$ cat src/rtl/vluint_decoder_if.sv
// Request/result handshake and RAM read port of the variable-length integer decoder.
// slave is the decoder's view; master is the requester plus RAM side.
interface vluint_decoder_if #(
  parameter int ADDR_W = 16,
  parameter int OUT_W  = 32
);
  logic              start;
  logic [ADDR_W-1:0] addr;
  logic              signed_mode;
  logic              busy;
  logic              done;
  logic [OUT_W-1:0]  data;
  logic [ADDR_W-1:0] addr_out;
  logic              err;
  logic [ADDR_W-1:0] mem_addr;
  logic              mem_rd;
  logic [7:0]        mem_rdata;

  modport slave (
    input  start, addr, signed_mode, mem_rdata,
    output busy, done, data, addr_out, err, mem_addr, mem_rd
  );

  modport master (
    output start, addr, signed_mode, mem_rdata,
    input  busy, done, data, addr_out, err, mem_addr, mem_rd
  );
endinterface

$ cat src/rtl/vluint_decoder.sv
// LEB128-style decoder: fetches 7-bit groups from a synchronous RAM, 2 cycles per byte,
// with optional sign extension and overflow/over-length reporting.
module vluint_decoder #(
  parameter int ADDR_W    = 16,
  parameter int OUT_W     = 32,
  parameter int MAX_BYTES = (OUT_W + 6) / 7
) (
  input  logic            clk,
  input  logic            reset,
  vluint_decoder_if.slave bus
);
  localparam int KW     = $clog2(MAX_BYTES + 1);
  // Wide enough that every payload bit of every accepted byte has a position, plus one
  // so the dropped-bit slice above OUT_W is never empty.
  localparam int WIDE_W = ((7 * MAX_BYTES > OUT_W) ? 7 * MAX_BYTES : OUT_W) + 1;
  localparam int HI_W   = WIDE_W - OUT_W;

  typedef enum logic [1:0] {S_IDLE, S_FETCH, S_WAIT, S_DONE} state_t;

  state_t            state;
  state_t            state_nxt;
  logic [ADDR_W-1:0] cur_addr;
  logic              sign_q;
  logic [OUT_W-1:0]  acc;
  logic [KW-1:0]     k;
  logic              drop_one;
  logic              drop_zero;
  logic [OUT_W-1:0]  data_q;
  logic [ADDR_W-1:0] addr_out_q;
  logic              err_q;

  int                shamt;
  logic [WIDE_W-1:0] byte_wide;
  logic [HI_W-1:0]   drop_bits;
  logic [HI_W-1:0]   drop_mask;
  logic              any_one;
  logic              any_zero;
  logic              over_len;
  logic              last_byte;
  logic [OUT_W-1:0]  val_nxt;
  logic              err_nxt;

  function automatic logic [OUT_W-1:0] sign_ext_mask(input int nbits);
    logic [OUT_W-1:0] m;
    for (int i = 0; i < OUT_W; i++) m[i] = (i >= nbits);
    return m;
  endfunction

  // Signed results tolerate dropped bits only if they all replicate the final sign bit.
  function automatic logic overflow_err(input logic sm, input logic msb,
                                        input logic ones, input logic zeros);
    return (sm && msb) ? zeros : ones;
  endfunction

  // WAIT datapath: place the returned byte at bit 7k and classify what falls off the top
  always_comb begin
    shamt     = 7 * int'(k);
    byte_wide = WIDE_W'(bus.mem_rdata[6:0]) << shamt;
    drop_bits = HI_W'(byte_wide >> OUT_W);
    drop_mask = HI_W'((WIDE_W'(7'h7f) << shamt) >> OUT_W);
    any_one   = drop_one | (|drop_bits);
    any_zero  = drop_zero | (|(drop_mask & ~drop_bits));
    over_len  = bus.mem_rdata[7] && (int'(k) + 1 == MAX_BYTES);
    last_byte = !bus.mem_rdata[7] || over_len;
    val_nxt   = acc | byte_wide[OUT_W-1:0];
    if (sign_q && bus.mem_rdata[6]) val_nxt = val_nxt | sign_ext_mask(shamt + 7);
    err_nxt   = over_len | overflow_err(sign_q, val_nxt[OUT_W-1], any_one, any_zero);
  end

  always_ff @(posedge clk) begin
    if (!reset) state <= S_IDLE;
    else        state <= state_nxt;
  end

  always_comb begin
    state_nxt  = state;
    bus.mem_rd = 1'b0;
    bus.busy   = 1'b0;
    bus.done   = 1'b0;
    case (state)
      S_IDLE:  if (bus.start) state_nxt = S_FETCH;
      S_FETCH: begin
        bus.mem_rd = 1'b1;
        bus.busy   = 1'b1;
        state_nxt  = S_WAIT;
      end
      S_WAIT: begin
        bus.busy  = 1'b1;
        state_nxt = last_byte ? S_DONE : S_FETCH;
      end
      S_DONE: begin
        bus.done  = 1'b1;
        state_nxt = S_IDLE;
      end
      default: state_nxt = S_IDLE;
    endcase
  end

  // Address pointer and result registers; results change only when a decode completes
  always_ff @(posedge clk) begin
    if (!reset) begin
      cur_addr   <= '0;
      data_q     <= '0;
      addr_out_q <= '0;
      err_q      <= 1'b0;
    end else begin
      if (state == S_IDLE && bus.start) cur_addr <= bus.addr;
      if (state == S_WAIT) begin
        cur_addr <= cur_addr + ADDR_W'(1);
        if (last_byte) begin
          data_q     <= val_nxt;
          addr_out_q <= cur_addr + ADDR_W'(1);
          err_q      <= err_nxt;
        end
      end
    end
  end

  // Accumulator state is cleared on every accepted start, so it needs no reset
  always_ff @(posedge clk) begin
    if (state == S_IDLE && bus.start) begin
      sign_q    <= bus.signed_mode;
      acc       <= '0;
      k         <= '0;
      drop_one  <= 1'b0;
      drop_zero <= 1'b0;
    end else if (state == S_WAIT) begin
      acc       <= acc | byte_wide[OUT_W-1:0];
      k         <= k + KW'(1);
      drop_one  <= any_one;
      drop_zero <= any_zero;
    end
  end

  assign bus.mem_addr = cur_addr;
  assign bus.data     = data_q;
  assign bus.addr_out = addr_out_q;
  assign bus.err      = err_q;
endmodule

$ cat src/flat_wrapper.sv
// flat-port wrapper written by rule: the top's interface ports become plain ports
module vluint_decoder_flat 
#(
  parameter int ADDR_W    = 16,
  parameter int OUT_W     = 32,
  parameter int MAX_BYTES = (OUT_W + 6) / 7
)
  (clk, reset, bus_start, bus_addr, bus_signed_mode, bus_mem_rdata, bus_busy, bus_done, bus_data, bus_addr_out, bus_err, bus_mem_addr, bus_mem_rd);
  vluint_decoder_if #(.ADDR_W(ADDR_W), .OUT_W(OUT_W)) bus_i ();
  input  logic clk;
  input  logic reset;
  input wire logic [$bits(bus_i.start)-1:0] bus_start;
  input wire logic [$bits(bus_i.addr)-1:0] bus_addr;
  input wire logic [$bits(bus_i.signed_mode)-1:0] bus_signed_mode;
  input wire logic [$bits(bus_i.mem_rdata)-1:0] bus_mem_rdata;
  output wire logic [$bits(bus_i.busy)-1:0] bus_busy;
  output wire logic [$bits(bus_i.done)-1:0] bus_done;
  output wire logic [$bits(bus_i.data)-1:0] bus_data;
  output wire logic [$bits(bus_i.addr_out)-1:0] bus_addr_out;
  output wire logic [$bits(bus_i.err)-1:0] bus_err;
  output wire logic [$bits(bus_i.mem_addr)-1:0] bus_mem_addr;
  output wire logic [$bits(bus_i.mem_rd)-1:0] bus_mem_rd;
  assign bus_i.start = bus_start;
  assign bus_i.addr = bus_addr;
  assign bus_i.signed_mode = bus_signed_mode;
  assign bus_i.mem_rdata = bus_mem_rdata;
  assign bus_busy = bus_i.busy;
  assign bus_done = bus_i.done;
  assign bus_data = bus_i.data;
  assign bus_addr_out = bus_i.addr_out;
  assign bus_err = bus_i.err;
  assign bus_mem_addr = bus_i.mem_addr;
  assign bus_mem_rd = bus_i.mem_rd;
  vluint_decoder #(.ADDR_W(ADDR_W), .OUT_W(OUT_W), .MAX_BYTES(MAX_BYTES)) u_core (.clk(clk), .reset(reset), .bus(bus_i));
endmodule
$ cat config.mk
export PLATFORM = ihp-sg13g2
export DESIGN_NAME = vluint_decoder_flat
export DESIGN_NICKNAME = d
export VERILOG_FILES = /design/src/rtl/vluint_decoder_if.sv /design/src/rtl/vluint_decoder.sv /design/src/flat_wrapper.sv
export SDC_FILE = /design/constraint.sdc
export NUM_CORES = 1
export LEC_CHECK = 0
export BUFFER_PORTS_ARGS = -buffer_cell sg13g2_buf_2
export CAP_MARGIN = 20
export CORE_MARGIN = 22
export CORE_UTILIZATION = 52
export CTS_BUF_LIST = sg13g2_buf_2
export DETAILED_ROUTE_END_ITERATION = 6
export PLACE_DENSITY_LB_ADDON = 0.08
export SLEW_MARGIN = 40
export SYNTH_ARGS = -nofsm -noshare
export SYNTH_HDL_FRONTEND = slang
export SYNTH_SLANG_ARGS = --single-unit
export TNS_END_PERCENT = 50
$ cat constraint.sdc
create_clock -name clk -period 1.04 [get_ports clk]
set_input_delay 0.104 -clock clk [delete_from_list [all_inputs] [get_ports clk]]
set_output_delay 0.104 -clock clk [all_outputs]
set_load 0.02 [all_outputs]
Yosys cells after proc, flatten, opt, wreduce, memory -nomap -nowiden. Cells that the tools add are included.

Bits of input ports: 28. Word-level logic and storage cells: 83. Bits in registers: 105. Output and inout port bits: 68.

$add $sub $neg: 4. Equal/unequal tests: 5. Magnitude comparators: 32. Shifts and indexed selects: 2. Multiplexer cells: 10. Reduce and logical (&&, ||, !) cells: 12. $mul: 1. Bitwise gates (word level): 7.

Operators with widths (count): >= comparator 6 x 32 -> 1 bit, first input constant (16); >= comparator 5 x 32 -> 1 bit, first input constant (8); >= comparator 4 x 32 -> 1 bit, first input constant (4); >= comparator 3 x 32 -> 1 bit, first input constant (2); bitwise OR 32 bit (2); left shift 7 x 32 -> 36 bit (1); left shift 7 x 32 -> 36 bit, first input constant (1); adder 32 x 4 -> 32 bit, second input constant (1); == test 32 x 4 -> 1 bit, second input constant (1); >= comparator 1 x 32 -> 1 bit, first input constant (1); >= comparator 2 x 32 -> 1 bit, first input constant (1); two-way mux 16 bit (2); two-way mux 32 bit (1); adder 16 x 1 -> 16 bit, second input constant (1); one-hot mux 2 bit (4 select lines) (1); OR reduction 4 bit (2); multiplier 3 x 3 -> 6 bit, first input constant (1); adder 3 x 1 -> 4 bit, second input constant (1); AND 4 bit (1); == test 2 bit, second input constant (2); logical AND 1 bit (4); two-way mux 1 bit (4); two-way mux 2 bit (2); NOT 4 bit (1); other kinds (10) (12).

Logic depth before layout (Yosys ltp).
Depth in word-level cells: 8. Mapped depth: 8. Depth with buffers taken out: 5.

Least setup slack after synthesis. No wires, ideal clock.

Path type: register to register. Start point: register u_core.cur_addr[5], in the netlist u_core.bus.mem_addr[5]. End point: register u_core.cur_addr[14], in the netlist u_core.bus.mem_addr[14]. Data required time: 0.914 ns. Stages on the path, launching flop included: 7. Period minus slack after synthesis: 1.194 ns. Library setup time: 0.126 ns. Path buffers: 1. Slack: -0.154 ns. Data arrival time: 1.068 ns. Cells stage by stage: dfrbpq_1 > buf_16 > nand4_1 > nor4_2 > a21oi_2 > o21ai_1 > a21oi_1.

Longest elaborated chain between the ends: 2.

Ends and longest elaborated chain: from (decl) (line vluint_decoder.sv:22) `logic [ADDR_W-1:0] cur_addr;`; from (signal assigned) (line vluint_decoder.sv:107) `if (state == S_IDLE && bus.start) cur_addr <= bus.addr;`; from (signal assigned) (line vluint_decoder.sv:109) `cur_addr <= cur_addr + ADDR_W'(1);`; adder 16 x 1 -> 16 bit (line vluint_decoder.sv:109); two-way mux 16 bit (line vluint_decoder.sv:108) `if (state == S_WAIT) begin`.

No other way between the ends. A chain may end at the register's enable or synchronous reset.

Worst setup path after layout. Same ends and word-level chain as after synthesis.

==> impl_metrics.py <==
metrics = {
    "detailed_routing": {
        "vias_per_cell": 5.638,
        "wl_per_cell_um": 25.51,
        "route.detailed.drc": 0,
        "via_count": 5114,
        "final_antenna_net_count": 0,
        "drt_pass1_iterations": 5,
        "wl_um": 23140,
        "drtIter0Drc": 314,
    },
    "power": {
        "leakage_nw": 380.8,
        "vdd_ir_drop_max_v": 0.01169,
        "cell_internal_pwr_mw": 6.648,
        "seqPwrFrac_pct": 68.4,
        "swShare_pct": 19.96,
        "p_sw_mw": 1.658,
        "power.density_mw_per_mm2": 627.7,
        "p_comb_share_pct": 14.6,
        "power_frac_clock_pct": 16.9,
    },
    "worst_setup_path": {
        "r2r_slack_ns": -0.11,
        "worstSetupStartpointType": "register",
        "r2r-start": "u_core.bus.mem_addr[5]$_SDFFE_PN0P_",
        "crit_fanout": 6,
        "arrival_ns": 1.37,
        "end_kind": "register",
        "crit_required_ns": 1.26,
        "path_class": "reg -> reg",
        "crit_path_start": "u_core.bus.mem_addr[5]$_SDFFE_PN0P_",
    },
    "clock_network": {
        "clkLatencyLatePin_ns": 0.35,
        "cts_max_level": 4,
        "clockBufferDepth": 2,
        "cts_tree": "built",
        "cts.clk_slew.worst_paths_ns": 0.09,
        "cts_buffers": 17,
        "cts_root_buffer": "buf_2",
        "cts.sink_count": 105,
    },
    "sta": {
        "final_max_slew_viol_count": 0,
        "rsz0062_at_grt": "yes",
        "fin_skew_ns": 0.02426,
        "worst_slack_ns": -0.1082,
        "post-route-period-util_pct": 110.4,
        "drv_fanout": 1,
        "relSlewSlack_pct": 90.53,
        "period_needed_ns": 1.148,
        "final.setup.tns_ns": -1.079,
        "hold_violations": 0,
        "tightest_slew_ns": 0.2375,
        "setup_violations": 26,
        "fmax_mhz": 870.9,
        "holdWs_ns": 0.04908,
    },
    "final_layout": {
        "fin_nets": 922,
        "fin_util_pct": 74.16,
        "fillCellCount": 796,
        "final_area_mm2": 0.01323,
        "multi_input_area_mm2": 0.003974,
        "n_antenna_cell": 0,
        "area_growth_syn_to_layout_pct": 39.22,
        "final_common_cell": "buf_2",
        "drive_above_1_share_pct": 30.65,
        "layout_common_cells": "149 x buf_2, 105 x tiehi, 97 x a21oi_1",
        "regArea_mm2": 0.005171,
    },
    "synth": {
        "synth_xor_area_share_pct": 1.985,
        "muxShareOfSynthArea_pct": 0.9735,
        "syn-mean-instance-area_um2": 16.71,
        "synth_comb_area_leader": "compound AO/OA/AOI/OAI gates",
        "ys_seq_area_share_pct": 54.11,
        "synth-compound-area-share_pct": 19.09,
        "ys_warn_count": 1,
        "synth_area_mm2": 0.009506,
        "yosysUniqueCellTypes": 35,
        "yosys.area_share.simple_pct": 16.64,
        "synth_seq_cells": 105,
        "syn_inst": 569,
    },
    "die": {
        "rows": 35,
        "dieArea_mm2": 0.03211,
        "core_mm2": 0.01784,
        "dieHeight_um": 179.2,
        "ios": 96,
        "start_util_pct": 53.27,
        "nWellTaps": 0,
        "die_w_um": 179.2,
    },
    "min_path": {
        "holdCritStartpoint": "bus_addr[3]",
        "worst_hold_path_type": "in -> reg",
    },
    "placed_design": {
        "gp_congestion": 0.4967,
        "placed_area_mm2": 0.01161,
        "io_buffers": 95,
        "post-dp-hpwl_um": 17410,
    },
    "grt": {
        "antenna_found_initial": 0,
        "grt_max_degree": 17,
        "grt_pass1_vias": 4930,
        "track_usage_pct": 9.418,
        "grt_pass1_wl_um": 33910,
        "overflow": 0,
    },
    "run_status": {
        "status": "finished, violations left",
        "failed_checks": "fanout limit, setup timing",
    },
    "run": {
        "drv_cap": 0,
    },
}
==> critical path: stages (launching register included) <==
cell and delay [ns]:
dfrbpq_2 0.22, nand4_1 0.18, buf_1 0.12, nor4_2 0.09
buf_2 0.15, a21oi_2 0.08, o21ai_1 0.10, a21oi_1 0.08
==> flip-flops by register name (all words and copies together) (netlist names) <==
register / flops
u_core.acc: 32
u_core.bus.data: 32
u_core.bus.addr_out: 16
u_core.bus.mem_addr: 16
u_core.k: 3
u_core.state: 2
u_core.bus.err: 1
u_core.drop_one: 1
u_core.drop_zero: 1
u_core.sign_q: 1
==> cells by family after synthesis <==
family	count (synthesis)
compound gates	188
simple gates	187
flops	105
buf+inv	70
xor+xnor	13
mux	5
other cells	1
==> layout make-up <==
class                      count  area share [%]
tie                          105           5.758
inverter                      19          0.8500
timing repair buffer         253           22.29
multi-input combinational    393           30.02
clock inverter                 7          0.2879
sequential                   105           39.07
clock buffer                  25           1.714
==> power groups by stage <==
stage	Combinational [mW]	Clock [mW]	Sequential (mW)
6_report	1.21	1.41	5.69
5_1_grt	1.31	1.57	5.68
4_1_cts	1.06	1.44	5.67
3_5_place_dp	0.967	0	5.82
3_3_place_gp	0.952	0	5.81
2_1_floorplan	0.542	0	5.86
==> synth_stat cells (all sizes together) <==
cell	n	share of area, %
buf	51	6.0
and2	20	1.9
or4	1	0.15
nand2b	4	0.38
inv	19	1.1
xor2	3	0.46
a221oi	9	1.4
nor3	29	2.8
a22oi	7	0.80
tiehi	1	0.076
nor2b	12	1.1
nor2	81	6.3
a21o	7	0.94
xnor2	10	1.5
nand3	6	0.57
nand4	6	0.69
mux2	5	0.97
or2	2	0.19
o21ai	58	5.5
nand2	18	1.4
a21oi	107	10
dfrbpq	105	54
and4	2	0.31
nand3b	1	0.13
nor4	5	0.69
==> routing by layer <==
layer / global-route usage (%) / vias to the layer above / part of all wire, % / routed length [um]
Metal5: 0 / - / 0.099 / 23
Metal4: 0.3448 / 6 / 5.4 / 1261
Metal3: 13.57 / 188 / 41 / 9411
Metal2: 25.20 / 2318 / 54 / 12440
Metal1: - / 2602 / - / -
==> path summary, 6_finish.rpt <==
check | to | cells past startpoint
worst max-delay path | u_core.bus.mem_addr[14]$_SDFFE_PN0P_ | 7
worst min-delay path | u_core.bus.mem_addr[3]$_SDFFE_PN0P_ | 5
worst max register to register | u_core.bus.mem_addr[14]$_SDFFE_PN0P_ | 7
worst min register to register | u_core.acc[4]$_SDFFE_PP0P_ | 2
==> stage by stage <==
step	std cells	total power [mW]	worst slack, ns
finish	907	8.307	-0.1082
global route	907	8.567	-0.1378
CTS	885	8.169	-0.04537
detailed placement	826	6.783	-0.08713
global placement	826	6.762	-0.03846
floorplan	673	6.405	-0.08531
==> what timing repair did <==
item,CTS,global route
endpoints found under the hold margin,14,4
resized for setup,45,105
setup buffers,14,21
hold buffers,13,3
pin swaps,9,41
setup endpoints to repair,65,107
No activity file was read; power rests on OpenSTA's default activity.
